## src/rtl/ac_motor_pkg.sv

```systemverilog
// Shared types and constants for the AC motor inverter gate path.
// Holds the gate guard state encoding and the leg count.
package ac_motor_pkg;

    localparam int AC_MOTOR_LEGS = 3;

    typedef enum logic [1:0] {
        ST_IDLE       = 2'd0,
        ST_RUN        = 2'd1,
        ST_FAULT      = 2'd2,
        ST_WAIT_CLEAR = 2'd3
    } gate_guard_state_t;

    function automatic logic [7:0] sat_inc8(input logic [7:0] v);
        return (v == 8'hFF) ? v : v + 8'd1;
    endfunction

endpackage

```

## src/rtl/ac_motor_min_pulse_filter.sv

```systemverilog
// Min-on filter for one gate: output rises after MIN_PULSE consecutive high samples.
// Latency: MIN_PULSE edges to turn on, 1 edge to turn off; no backpressure.
module ac_motor_min_pulse_filter #(
    parameter int MIN_PULSE = 16,
    parameter int CNT_W     = 11
) (
    input  logic clk,
    input  logic rst_n,
    input  logic flush,
    input  logic in,
    output logic out
);

    localparam logic [CNT_W-1:0] MIN_P = CNT_W'(MIN_PULSE);

    logic [CNT_W-1:0] cnt_q, cnt_d;
    logic             out_q, out_d;

    always_comb begin
        cnt_d = '0;
        out_d = 1'b0;
        if (!flush && in) begin
            // Saturate so a long pulse keeps the gate on without wrapping.
            cnt_d = (cnt_q == MIN_P) ? cnt_q : cnt_q + CNT_W'(1);
            out_d = (cnt_d == MIN_P);
        end
    end

    always_ff @(posedge clk or negedge rst_n) begin
        if (!rst_n) begin
            cnt_q <= '0;
            out_q <= 1'b0;
        end else begin
            cnt_q <= cnt_d;
            out_q <= out_d;
        end
    end

    assign out = out_q;

endmodule

```

## src/rtl/ac_motor_gate_guard.sv

```systemverilog
// Final gate protection: min-on filtering, shoot-through fault latch with timed hold and clear.
// Latency: MIN_PULSE edges on, 1 edge off, gates drop on the shoot-through edge; no backpressure.
module ac_motor_gate_guard
    import ac_motor_pkg::*;
#(
    parameter int MIN_PULSE  = 16,
    parameter int FAULT_HOLD = 1024,
    parameter int CNT_W      = 11
) (
    input  logic                     clk,
    input  logic                     rst_n,
    input  logic                     enable,
    input  logic                     clear,
    input  logic [AC_MOTOR_LEGS-1:0] s_high_in,
    input  logic [AC_MOTOR_LEGS-1:0] s_low_in,
    output logic [AC_MOTOR_LEGS-1:0] g_high,
    output logic [AC_MOTOR_LEGS-1:0] g_low,
    output logic                     fault,
    output logic [AC_MOTOR_LEGS-1:0] fault_code,
    output logic [7:0]               fault_count
);

    localparam logic [CNT_W-1:0] HOLD_LAST = CNT_W'(FAULT_HOLD - 1);

    gate_guard_state_t        state_q, state_d;
    logic [CNT_W-1:0]         hold_q, hold_d;
    logic                     fault_q, fault_d;
    logic [AC_MOTOR_LEGS-1:0] code_q, code_d;
    logic [7:0]               count_q, count_d;
    logic [AC_MOTOR_LEGS-1:0] shoot;
    logic                     inputs_idle;
    logic                     flush;

    assign shoot       = s_high_in & s_low_in;
    assign inputs_idle = ~|{s_high_in, s_low_in};

    always_comb begin
        state_d = state_q;
        hold_d  = hold_q;
        code_d  = code_q;
        count_d = count_q;
        flush   = 1'b1;
        case (state_q)
            ST_IDLE: begin
                if (enable) state_d = ST_RUN;
            end
            ST_RUN: begin
                // Shoot-through wins over a same-edge enable drop.
                if (|shoot) begin
                    state_d = ST_FAULT;
                    code_d  = code_q | shoot;
                    count_d = sat_inc8(count_q);
                    hold_d  = '0;
                end else if (!enable) begin
                    state_d = ST_IDLE;
                end else begin
                    flush = 1'b0;
                end
            end
            ST_FAULT: begin
                code_d = code_q | shoot;
                if (hold_q == HOLD_LAST) state_d = ST_WAIT_CLEAR;
                else                     hold_d  = hold_q + CNT_W'(1);
            end
            ST_WAIT_CLEAR: begin
                if (clear && inputs_idle) begin
                    code_d  = '0;
                    state_d = enable ? ST_RUN : ST_IDLE;
                end else begin
                    code_d = code_q | shoot;
                end
            end
            default: state_d = ST_IDLE;
        endcase
        fault_d = (state_d == ST_FAULT) || (state_d == ST_WAIT_CLEAR);
    end

    always_ff @(posedge clk or negedge rst_n) begin
        if (!rst_n) begin
            state_q <= ST_IDLE;
            hold_q  <= '0;
            fault_q <= 1'b0;
            code_q  <= '0;
            count_q <= '0;
        end else begin
            state_q <= state_d;
            hold_q  <= hold_d;
            fault_q <= fault_d;
            code_q  <= code_d;
            count_q <= count_d;
        end
    end

    for (genvar i = 0; i < AC_MOTOR_LEGS; i++) begin : g_leg
        ac_motor_min_pulse_filter #(
            .MIN_PULSE(MIN_PULSE),
            .CNT_W    (CNT_W)
        ) u_hi (
            .clk  (clk),
            .rst_n(rst_n),
            .flush(flush),
            .in   (s_high_in[i]),
            .out  (g_high[i])
        );
        ac_motor_min_pulse_filter #(
            .MIN_PULSE(MIN_PULSE),
            .CNT_W    (CNT_W)
        ) u_lo (
            .clk  (clk),
            .rst_n(rst_n),
            .flush(flush),
            .in   (s_low_in[i]),
            .out  (g_low[i])
        );
    end

    assign fault       = fault_q;
    assign fault_code  = code_q;
    assign fault_count = count_q;

endmodule
```

## config.mk

```make
export PLATFORM = ihp-sg13g2
export DESIGN_NAME = ac_motor_gate_guard
export DESIGN_NICKNAME = d
export VERILOG_FILES = /design/src/rtl/ac_motor_pkg.sv /design/src/rtl/ac_motor_min_pulse_filter.sv /design/src/rtl/ac_motor_gate_guard.sv
export SDC_FILE = /design/constraint.sdc
export NUM_CORES = 1
export LEC_CHECK = 0
export ABC_AREA = 1
export ABC_CLOCK_PERIOD_IN_PS = 1100
export BUFFER_PORTS_ARGS = -buffer_cell sg13g2_buf_2
export CORE_ASPECT_RATIO = 0.6
export CORE_MARGIN = 35
export CORE_UTILIZATION = 35
export CTS_CLUSTER_SIZE = 4
export DETAILED_ROUTE_END_ITERATION = 12
export HOLD_SLACK_MARGIN = 0.05
export SLEW_MARGIN = 30
export SYNTH_ARGS = -nofsm -noshare
export SYNTH_HDL_FRONTEND = slang
export SYNTH_SLANG_ARGS = --single-unit
```

## constraint.sdc

```tcl
create_clock -name clk -period 1.1 [get_ports clk]
set_clock_uncertainty 0.05 [all_clocks]
set_input_delay 0.055 -clock clk [delete_from_list [all_inputs] [get_ports clk]]
set_output_delay 0.055 -clock clk [all_outputs]
set_load 0.01 [all_outputs]
```

# Word-level counts from Yosys, hierarchy flattened
# Index checks and enable logic that the tools add are counted.
[totals] ff_bits=97 wordCells=101 input_bits=10 out_inout_bits=18
[classes] n_mux=34 reduce_logical=18 n_eq_ne=21 n_bitwise=3 add_sub_neg=8
[ops] op="$mux 11" n=14
[ops] op="$eq 11x5->1 const B" n=12
[ops] op="$add 11x1->11 const B" n=7
[ops] op="$pmux 11 s2" n=1
[ops] op="$eq 11x10->1 const B" n=1
[ops] op="$mux 1" n=10
[ops] op="$mux 2" n=5
[ops] op="$pmux 3 s3" n=1
[ops] op="$add 8x1->8 const B" n=1
[ops] op="$eq 2x2->1 const B" n=4
[ops] op="$eq 8x8->1 const B" n=1
[ops] op="$pmux 2 s4" n=1
[ops] op="$logic_and 1x1->1" n=7
[ops] op="$mux 3" n=2
[ops] op="$reduce_and 3->1" n=2
[ops] op="$reduce_or 6->1" n=1
[ops] op="$ne 2x2->1 const B" n=2
[ops] op="$and 3x3->3" n=1
[ops] op="$or 3x3->3" n=1
[ops] op="$reduce_bool 3->1" n=1
[ops] op="$reduce_or 3->1" n=1
[ops] op="$eq 2x1->1 const B" n=1
[ops] op="$logic_not 1->1" n=2
[ops] op="$logic_not 2->1" n=1
[ops] op="4 further kinds" n=4

# Logic depth before layout (Yosys ltp)
# Gate-level depths: netlist (run 1).
[depth] ltp_word=7 depth_mapped=11 mapped_depth_nobuf=11

# Cells and area by module
# A second synthesis (run 1) with hierarchy kept.
[hier_totals] hier_cells=613 hier_area_um2=8963.1
[by_module_without_submodules] module="ac_motor_min_pulse_filter" n_inst=6 seq_area_each_um2=587.9 area_each_um2=1110.4 cells_per_inst=77
[by_module_without_submodules] module="ac_motor_gate_guard" n_inst=1 seq_area_each_um2=1175.7 area_each_um2=2300.7 cells_per_inst=151

# Least setup slack after synthesis (run 1)
# OpenSTA, ideal clock, no wires.
[synth_path] kind="register to register" from="reg g_leg[2].u_lo.cnt_q[0]" to="reg g_leg[2].u_lo.out_q" period_less_slack_ns=1.195 setup_ns=0.122 arrival_ns=1.023 required_ns=0.928 setup_slack_ns=-0.095 n_path_buf=0 path_stages_with_launch=10 cell_sequence="dfrbpq_1 > nand2_2 > nor3_2 > nand2_2 > nor2_2 > nand3_1 > nor2_2 > nand2_1 > xor2_1 > nor2b_1"
[synth_between] elab_chain_cells=4 word_cells_on_any_way=5 cone_classes="add/sub (1); eq/ne (2); mux (2)"
[synth_rtl] item="start: declaration" line="ac_motor_min_pulse_filter.sv:16" source="logic [CNT_W-1:0] cnt_q, cnt_d;"
[synth_rtl] item="start signal: assignment" line="ac_motor_min_pulse_filter.sv:34" source="cnt_q <= cnt_d;"
[synth_rtl] item="$add 11x1->11 or $eq 11x5->1 (tied branches)" line="ac_motor_min_pulse_filter.sv:24" source="cnt_d = (cnt_q == MIN_P) ? cnt_q : cnt_q + CNT_W'(1);"
[synth_rtl] item="$mux 11 (*)" line="ac_motor_min_pulse_filter.sv:24"
[synth_rtl] item="$eq 11x5->1 (*)" line="ac_motor_min_pulse_filter.sv:25" source="out_d = (cnt_d == MIN_P);"
[synth_rtl] item="$mux 1 (*)" line="ac_motor_min_pulse_filter.sv:22" source="if (!flush && in) begin"
[synth_rtl] item="named net g_leg[2].u_lo.out_d" line="ac_motor_min_pulse_filter.sv:17" source="logic out_q, out_d;"
[synth_rtl] item="end signal: assignment" line="ac_motor_min_pulse_filter.sv:35" source="out_q <= out_d;"
[synth_rtl] item="end: declaration" line="ac_motor_min_pulse_filter.sv:17"
# The timed path passes the listed nets; every way through them passes the cells marked *.
# A chain may end at the register's enable or synchronous reset.

# Worst setup path after layout (run 1)
[layout_path] from="reg state_q[0]" to="reg g_leg[0].u_lo.cnt_q[4]"
[layout_between] elab_chain_cells=5
[layout_rtl] item="start: declaration" line="ac_motor_gate_guard.sv:25" source="gate_guard_state_t state_q, state_d;"
[layout_rtl] item="start signal: assignment" line="ac_motor_gate_guard.sv:86" source="state_q <= state_d;"
[layout_rtl] item="$eq 2x1->1" line="ac_motor_gate_guard.sv:43" source="case (state_q)"
[layout_rtl] item="$mux 1" line="ac_motor_gate_guard.sv:43"
[layout_rtl] item="$logic_not 1->1" line="ac_motor_min_pulse_filter.sv:22"
[layout_rtl] item="$logic_and 1x1->1" line="ac_motor_min_pulse_filter.sv:22"
[layout_rtl] item="$mux 11" line="ac_motor_min_pulse_filter.sv:22"
[layout_rtl] item="named net g_leg[0].u_lo.cnt_d[4]" line="ac_motor_min_pulse_filter.sv:16"
[layout_rtl] item="end signal: assignment" line="ac_motor_min_pulse_filter.sv:34"
[layout_rtl] item="end: declaration" line="ac_motor_min_pulse_filter.sv:16"
# The timed path passes the listed nets, and every way through them passes these cells.

==> impl_metrics.toml, run 1 <==
[sta]
relSlewSlack_pct = 90.8
finalCritPeriodShare_pct = 121
max_freq_mhz = 751
layout_min_cycle_time_ns = 1.33
rsz0062_at_grt = "yes"
drv_slew = 0
finalSetupViolCount = 55
hold_viol_final = 0
setup_ws_ns = -0.232
drv_fanout = 1
worstMarginPinSlew_ns = 0.231

[clocking]
cts_made_buffers = 17
clockRootBuffer = "buf_8"
clkTransAtPathRegs_ns = 0.03
clk_latency_ns = 0.29
cts_tree = "done"
cts.sinks = 96
htree_levels = 4
clockBufferDepth = 2

[grt]
grt.metal2_usage_pct = 9.76
grt_pass1_vias = 4308
grt_pass1_wl_mm = 25.5
antenna_found_initial = 0
grt-busiest-layer = "Metal2"
grt-ovfl-total = 0
use_metal4_pct = 0
grt_usage_pct = 4.10
use_metal3_pct = 6.93
grt_max_degree = 17

[floorplan]
coreArea_sq_um = 23800
ios = 28
dieArea_sq_um = 52500
num_rows = 31
start_util_pct = 36.5
taps = 0
die_h_microns = 192
die_width_microns = 273

[power_and_ir_drop]
power_frac_seq_pct = 55.7
combPwrFrac_pct = 7.5
total_power_mw = 9.21
powerDensity_nw_per_um2 = 767
p_int_mw = 7.69
clock_power_share_pct = 36.8
p_sw_share_pct = 16.5
p_sw_mw = 1.52
ir_drop_mv = 8.32
leakagePower_nw = 815

[cells_and_area]
drive_gt1_share_pct = 26.4
seqCellArea_sq_um = 4740
multi_input_area_sq_um = 3900
fin_nets = 810
instances_no_fill = 813
nFillCells = 1360
layout_common_cells = "buf_1, dfrbpq_1, nor2_1, nand2_2, buf_2"
final_util_pct = 50.5
antennaDiodeCount = 0
syn2layout_area_growth_pct = 38.2
final_common_cell = "buf_1"

[yosys]
synthCells = 548
synth-seq-cells = 96
syn_area_sq_um = 8680
ys_seq_area_share_pct = 54.2
synth_warnings = 1
syn_area_per_cell_sq_um = 15.8
syn_nets = 558
synth_cell_types = 26

[detailed_routing]
num_vias = 4159
wirelength_mm = 16.1
ant_nets = 0
drtIter0Drc = 112
first_pass_iters = 4
drc = 0
routedWlPerCell_microns = 19.9
vias_per_cell = 5.12

[worst_setup_path]
worstSetupEndpointType = "flip-flop"
critPathArrivalTime_ns = 1.46
criticalPathCategory = "flip-flop to flip-flop"
cpPeakStageDelay_ns = 0.18
crit_path_max_fanout = 5
setup.worst_path.start_class = "flip-flop"
crit_path_frequent_cell = "buf_1"
crit_chain = "nor2b_2 > nand2_2 > nor2_2 > buf_2 > nand2_2 > nor2_2 > buf_1 > buf_1 > buf_1 > buf_1 > buf_1"
r2r-start = "state_q[0]"
r2r_cells = 11
critPathBufInv = 6
reg2reg_to = "g_leg[0].u_lo.cnt_q[4]"
critPathTopFamily = "simple AND/OR/NAND/NOR gates"
cp.required_ns = 1.23
reg2reg_slack_ns = -0.23
cp_slowest_cell = "dfrbpq_1"

[place]
dp_cells = 734
dp_hpwl_mm = 12.0
gp_congestion = 0.483
post-place-ws_ns = -0.222
place.port_buffers = 27

[worst_hold_path]
min_to = "fault_code[2]"
hold_depth = 5
hp-class = "primary input to flip-flop"
worstHoldStart = "s_high_in[2]"

[run_status]
outcome = "complete, but fails checks"
violations = "fanout limit, setup timing"

[flow_run]
cap_violations = 0
## power by group through the flow
stage	combinational, mW	sequential (mW)	clock [mW]
final	0.693	5.13	3.39
after global routing	0.782	5.15	3.59
after CTS	0.660	5.13	3.46
after detailed placement	0.627	5.16	0
after global placement	0.602	5.16	0
after floorplan	0.277	5.19	0
## worst register-to-register path: cells and delay by family, from the launching register on
| family | cells | stage delay (ns) |
|---|---|---|
| simple gates | 5 | 0.50 |
| flops | 1 | 0.18 |
| buf+inv | 6 | 0.48 |
## cells in the mapped netlist
cell	n	area share (%)
a21o_1	1	0.15
a21oi_1	18	1.9
and2_1	9	0.94
buf_1	10	0.84
buf_4	2	0.33
buf_8	1	0.27
dfrbpq_1	96	54
inv_1	54	3.4
nand2_1	84	7.0
nand2_2	10	1.3
nand2b_1	13	1.4
nand3_1	38	4.0
nand3b_1	2	0.29
nand4_1	6	0.75
nor2_1	73	6.1
nor2_2	11	1.4
nor2b_1	36	3.8
nor2b_2	2	0.29
nor3_1	22	2.3
nor3_2	4	0.75
nor4_1	8	1.0
nor4_2	1	0.25
o21ai_1	4	0.42
or2_2	1	0.13
xnor2_1	31	5.2
xor2_1	11	1.8
## sequential cells by signal, indices dropped and copies added (netlist names)
signal / flops
g_leg.u_lo.cnt_q: 33
g_leg.u_lo.out: 3
hold_q: 11
fault: 1
fault_code: 3
g_leg.u_hi.cnt_q: 33
fault_count: 8
state_q: 1
g_leg.u_hi.out: 3
## layer usage
| metal | vias to the layer above | wire length, microns | part of all wire (%) |
|---|---|---|---|
| Metal3 | 52 | 6910 | 43 |
| Metal4 | 0 | 232 | 1.4 |
| Metal2 | 1777 | 9010 | 56 |
| Metal5 | - | 0 | 0 |
| Metal1 | 2330 | - | - |
## how the worst max path moves through the flow
stage	startpoint	end	slack, ns	depth (start not counted)
floorplan	hold_q[0]	hold_q[1]	-0.08	9
global placement	state_q[0]	g_leg[1].u_hi.out	-0.17	9
detailed placement	g_leg[1].u_hi.cnt_q[2]	g_leg[1].u_hi.out	-0.22	10
CTS	g_leg[1].u_hi.cnt_q[0]	g_leg[1].u_hi.out	-0.14	10
global route	g_leg[0].u_hi.cnt_q[2]	g_leg[0].u_hi.out	-0.28	10
finish	state_q[0]	g_leg[0].u_lo.cnt_q[4]	-0.23	11
## timing repair
item | in CTS | in global routing
setup buffers | 31 | 22
pin swaps | 25 | 25
hold endpoints to repair | 4 | 0
endpoints found under the setup margin | 60 | 77
cloned | 0 | 0
hold buffers | 3 | 0
resized for setup | 61 | 64
## cells by family (layout without fill, tap and decap cells)
kind of cell | after synthesis | in the layout | share of synthesized area (%)
AO/OA/AOI/OAI | 23 | 23 | 2.44
AND/OR/NAND/NOR | 320 | 320 | 31.6
flip-flops | 96 | 96 | 54.2
XOR/XNOR | 42 | 42 | 7.02
buffers and inverters | 67 | 332 | 4.83
## final cells by class
| cell class | count | area share, % |
|---|---|---|
| Multi-Input combinational cell | 385 | 32.5 |
| Sequential cell | 96 | 39.4 |
| Clock buffer | 32 | 7.15 |
| Timing Repair Buffer | 246 | 18.3 |
| Inverter | 54 | 2.60 |
## through the flow
| step | area, sq um | hold WS (ns) | TNS (ns) |
|---|---|---|---|
| 5_1_grt | 12000 | 0.0891 | -9.89 |
| 3_5_place_dp | 10200 | 0.219 | -4.56 |
| 2_1_floorplan | 8760 | 0.102 | -1.24 |
| 6_report | 12000 | 0.0716 | -4.93 |
| 4_1_cts | 11600 | 0.0525 | -3.32 |
| 3_3_place_gp | 10200 | 0.223 | -2.84 |
(Power assumes the default switching activity.)
==> run 2: changes to the inputs <==
Settings changed: PLACE_DENSITY set to 0.62.
==> run 2 against run 1 <==
The run ends with hold timing, fanout limit, setup timing unresolved. Flip-flop and latch count unchanged. Highest routed layer unchanged. Maximum frequency increased by 3.3%. Sequential share of layout area decreased by 0.24 points. First-iteration DRC count increased by 33%. Combinational power decreased by 1%. Core utilization increased by 0.37 points. Global-route usage increased by 0.069 points. Clock-buffer cell count decreased by 1. Critical path depth decreased by 3.
==> impl_metrics.toml, run 2 (synthesis gave the netlist of run 1 again) <==
[power_and_ir_drop]
power_frac_seq_pct = 55.7
p_sw_mw = 1.54
combPwrFrac_pct = 7.4
p_sw_share_pct = 16.7
leakagePower_nw = 809
powerDensity_nw_per_um2 = 763
total_power_mw = 9.22
clock_power_share_pct = 36.9
p_int_mw = 7.68
ir_drop_mv = 17.7

[detailed_routing]
routedWlPerCell_microns = 20.1
wirelength_mm = 16.4
ant_nets = 0
route.metal4.wl_microns = 167
drc = 0
first_pass_iters = 4
wl_metal3_mm = 7.29
wl_metal2_mm = 8.97
drtIter0Drc = 149
num_vias = 4209
vias_per_cell = 5.15
highest_layer = "Metal4"

[sta]
drv_slew = 0
finalCritPeriodShare_pct = 117
finalSetupViolCount = 57
hold_viol_final = 1
drv_fanout = 1
layout_min_cycle_time_ns = 1.29
max_freq_mhz = 775
hold_ws_ns = -0.00334
setup_ws_ns = -0.190
relSlewSlack_pct = 90.6
worstMarginPinSlew_ns = 0.237
rsz0062_at_grt = "yes"

[clocking]
clkTransAtPathRegs_ns = 0.03
clockRootBuffer = "buf_8"
cts_made_buffers = 17
cts.sinks = 96
clockBufferDepth = 2
cts_tree = "done"
clk_latency_ns = 0.30
htree_levels = 4
cts_hold_buf = 3

[worst_hold_path]
worstHoldStart = "enable"
min_to = "g_leg[0].u_lo.cnt_q[4]"
hp-class = "primary input to flip-flop"
hold_depth = 5

[worst_setup_path]
worstSetupEndpointType = "flip-flop"
critPathArrivalTime_ns = 1.42
setup.worst_path.start_class = "flip-flop"
reg2reg_to = "g_leg[0].u_hi.cnt_q[9]"
reg2reg_slack_ns = -0.19
cpPeakStageDelay_ns = 0.18
critPathTopFamily = "simple AND/OR/NAND/NOR gates"
cp.required_ns = 1.23
cp_slowest_cell = "dfrbpq_2"
r2r_cells = 8
crit_path_max_fanout = 5
criticalPathCategory = "flip-flop to flip-flop"
r2r-start = "g_leg[0].u_hi.cnt_q[0]"
critPathBufInv = 1
crit_chain = "nand3_1 > nor2_2 > nand2_2 > nor2_2 > nand4_1 > buf_1 > xnor2_1 > nor2b_1"
crit_path_frequent_cell = "nor2_2"

[floorplan]
coreArea_sq_um = 23800
ios = 28
start_util_pct = 36.5
dieArea_sq_um = 52500
die_width_microns = 273
taps = 0
num_rows = 31
die_h_microns = 192

[cells_and_area]
multi_input_area_sq_um = 3900
nFillCells = 1350
syn2layout_area_growth_pct = 39.3
top_regs = "g_leg.u_hi.cnt_q x33, g_leg.u_lo.cnt_q x33, hold_q x11"
fin_area_sq_um = 12100
drive_gt1_share_pct = 28.1
layout_common_cells = "buf_1, dfrbpq_1, buf_2, nor2_1, nand2_2"
fin_nets = 816
seqCellArea_sq_um = 4740
antennaDiodeCount = 0
final_common_cell = "buf_1"

[place]
gp_congestion = 0.483
dp_hpwl_mm = 12.2
place_area_sq_um = 10200
place.port_buffers = 27

[grt]
antenna_found_initial = 0
grt_max_degree = 17
grt_pass1_wl_mm = 26.1
grt-ovfl-total = 0
grt_pass1_vias = 4529
grt_usage_pct = 4.17

[flow_run]
cap_violations = 0

[run_status]
violations = "hold timing, fanout limit, setup timing"
outcome = "complete, but fails checks"
[run 2: worst max-delay path by stage]
| stage | cells after the start | to | startpoint | slack (ns) |
|---|---|---|---|---|
| floorplan | 9 | hold_q[1] | hold_q[0] | -0.08 |
| global placement | 10 | g_leg[1].u_hi.out | state_q[0] | -0.16 |
| detailed placement | 9 | g_leg[0].u_hi.out | state_q[0] | -0.19 |
| CTS | 9 | hold_q[5] | hold_q[0] | -0.14 |
| global route | 9 | hold_q[5] | hold_q[1] | -0.29 |
| finish | 8 | g_leg[0].u_hi.cnt_q[9] | g_leg[0].u_hi.cnt_q[0] | -0.19 |
[run 2: area by class of cell]
cell class                      instances  area share, %
Clock buffer                           31           7.04
Sequential cell                        96           39.2
Timing Repair Buffer                  252           18.9
Inverter                               54           2.60
Multi-Input combinational cell        385           32.3
[run 2: what timing repair did]
item	CTS	global route
resized for setup	49	96
cloned	0	0
hold endpoints to repair	3	1
pin swaps	25	37
setup buffers	22	50
endpoints found under the setup margin	62	72
[run 2: power groups by stage]
stage,registers (mW),logic (mW),clock network [mW]
3_5_place_dp,5.16,0.630,0
5_1_grt,5.15,0.776,3.59
6_report,5.14,0.685,3.40
4_1_cts,5.12,0.652,3.45
3_3_place_gp,5.16,0.605,0
2_1_floorplan,5.19,0.277,0
[run 2: routing by layer]
| layer | vias to the layer above | track usage, % |
|---|---|---|
| Metal1 | 2342 | - |
| Metal3 | 43 | 7.15 |
| Metal4 | 0 | 0 |
| Metal5 | - | 0 |
| Metal2 | 1824 | 9.79 |
[run 2: per-stage QoR]
step / util [%] / TNS [ns] / instances / setup slack [ns]
finish: 50.8 / -5.02 / 818 / -0.190
global route: 50.8 / -10.58 / 818 / -0.290
CTS: 48.3 / -3.10 / 797 / -0.143
detailed placement: 43.1 / -5.36 / 743 / -0.190
global placement: 43.1 / -3.46 / 743 / -0.161
floorplan: - / -1.24 / 548 / -0.0771
[run 2: worst reg2reg max path, stage by stage (launching register included)]
cell and delay (ns):
dfrbpq_2 0.18, nand3_1 0.12, nor2_2 0.10, nand2_2 0.07, nor2_2 0.12, nand4_1 0.18, buf_1 0.11, xnor2_1 0.11
nor2b_1 0.12
==> run 3: changes to the inputs <==
Settings changed: BUFFER_PORTS_ARGS -buffer_cell sg13g2_buf_2 to unset, DONT_BUFFER_PORTS set to 1, PLACE_DENSITY 0.62 to 0.6.
==> run 3 against run 2 <==
The flow still finishes with violations (hold timing, fanout limit, setup timing). Highest routed layer is now Metal5. Flip-flop and latch count unchanged. Maximum frequency decreased by 2.7%. Critical path type unchanged. Core utilization decreased by 1.0 points. Final cell count decreased by 5.1%. Sequential power about the same.
==> impl_metrics.toml, run 3 (synthesis gave the netlist of run 1 again) <==
[detailed_routing]
routedWlPerCell_microns = 21.3
ant_nets = 0
num_vias = 4204
drtIter0Drc = 168
drc = 0
vias_per_cell = 5.42
first_pass_iters = 4
wirelength_mm = 16.5

[sta]
max_freq_mhz = 754
hold_viol_final = 96
drv_slew = 0
relSlewSlack_pct = 91.5
rsz0062_at_grt = "yes"
layout_min_cycle_time_ns = 1.33
finalSetupViolCount = 41
finalCritPeriodShare_pct = 120
setup_ws_ns = -0.225
setup_tns_ns = -3.59
drv_fanout = 1
hold_ws_ns = -0.184
worstMarginPinSlew_ns = 0.212

[power_and_ir_drop]
total_power_mw = 9.17
leakagePower_nw = 827
p_int_mw = 7.66
power_frac_seq_pct = 56.0
clock_power_share_pct = 37.5
ir_drop_mv = 12.8
p_sw_mw = 1.51
powerDensity_nw_per_um2 = 774
p_sw_share_pct = 16.5
combPwrFrac_pct = 6.5

[grt]
grt_max_degree = 97
grt_usage_pct = 4.19
antenna_found_initial = 0
grt_pass1_vias = 4297
grt-ovfl-total = 0
grt_pass1_wl_mm = 26.0

[cells_and_area]
fin_area_sq_um = 11800
final_common_cell = "buf_1"
fin_nets = 773
syn2layout_area_growth_pct = 36.4
layout_common_cells = "buf_1, dfrbpq_1, nor2_1, nand2_1, inv_1"
drive_gt1_share_pct = 25.0
nFillCells = 1348
antennaDiodeCount = 0
instances_no_fill = 776
top_regs = "g_leg.u_hi.cnt_q x33, g_leg.u_lo.cnt_q x33, hold_q x11"

[floorplan]
start_util_pct = 36.5
die_width_microns = 273
coreArea_sq_um = 23800
ios = 28
die_h_microns = 192
num_rows = 31
dieArea_sq_um = 52500
taps = 0

[flow_run]
cap_violations = 0

[run_status]
outcome = "complete, but fails checks"
violations = "hold timing, fanout limit, setup timing"

[worst_setup_path]
cp.required_ns = 1.22
reg2reg_slack_ns = -0.23
crit_path_max_fanout = 5
cpPeakStageDelay_ns = 0.19
critPathBufInv = 1
reg2reg_to = "g_leg[1].u_hi.out"
r2r_cells = 9
criticalPathCategory = "flip-flop to flip-flop"
cp_slowest_cell = "dfrbpq_2"
worstSetupEndpointType = "flip-flop"
crit_chain = "nand3_1 > nor2_2 > nand2_2 > nor2_2 > buf_1 > xnor2_1 > nor2b_1 > nand3_1 > nor3_2"
critPathTopFamily = "simple AND/OR/NAND/NOR gates"
critPathArrivalTime_ns = 1.44
setup.worst_path.start_class = "flip-flop"
r2r-start = "g_leg[1].u_hi.cnt_q[2]"

[clocking]
cts_made_buffers = 17
clk_latency_ns = 0.30
cts_tree = "done"
htree_levels = 4
clockRootBuffer = "buf_8"
cts_hold_buf = 9
clockBufferDepth = 2
cts.sinks = 96
clkTransAtPathRegs_ns = 0.03

[place]
dp_hpwl_mm = 11.2
gp_congestion = 0.484
place_area_sq_um = 9760
place.port_buffers = 0
dp_cells = 686

[worst_hold_path]
hp-class = "primary input to asynchronous set/reset pin"
-- run 3: cell types whose count changed in the layout (fill, tap and decap cells not counted), sizes merged --
cell	change
dlygate4sd3	+3
dlygate4sd2	+3
buf	-48
-- run 3: stage by stage --
step | util (%) | worst slack [ns]
2_1_floorplan | - | -0.0771
3_3_place_gp | 41.0 | -0.165
3_5_place_dp | 41.0 | -0.188
4_1_cts | 47.6 | -0.168
5_1_grt | 49.8 | -0.308
6_report | 49.8 | -0.225
-- run 3: power groups by stage --
stage	clock network, mW	logic [mW]	registers [mW]
final	3.44	0.593	5.14
after global routing	3.65	0.659	5.15
after CTS	3.51	0.573	5.13
after detailed placement	0	0.507	5.16
after global placement	0	0.484	5.16
after floorplan	0	0.277	5.19
-- run 3: layout make-up --
class                      instances  area, sq um  share of cell area (%)
inverter                          54          307                    2.59
sequential                        96         4740                    40.0
clock buffer                      32          858                    7.25
multi-input combinational        385         3910                    33.0
timing repair buffer             209         2020                    17.1
-- run 3: layer usage --
metal	GRT usage [%]	wire (microns)	vias to the layer above
Metal2	10.2	8910	1863
Metal1	-	-	2260
Metal5	0	7	-
Metal4	0.0328	623	2
Metal3	6.81	6960	79
-- run 3: repair_timing --
action / 4_1_cts / 5_1_grt
resized for setup: 62 / 81
setup buffers: 39 / 26
hold endpoints to repair: 166 / 96
setup endpoints to repair: 61 / 78
pin swaps: 34 / 49
-- run 3: how the worst max path moves through the flow --
stage                     cells past startpoint                end                   start  slack [ns]
after floorplan                               9          hold_q[1]               hold_q[0]       -0.08
after global placement                        9  g_leg[1].u_lo.out              state_q[0]       -0.16
after detailed placement                     10  g_leg[1].u_hi.out  g_leg[1].u_hi.cnt_q[2]       -0.19
after CTS                                     9  g_leg[2].u_lo.out  g_leg[2].u_lo.cnt_q[1]       -0.17
after global routing                          9  g_leg[1].u_hi.out  g_leg[1].u_hi.cnt_q[2]       -0.31
final                                         9  g_leg[1].u_hi.out  g_leg[1].u_hi.cnt_q[2]       -0.23
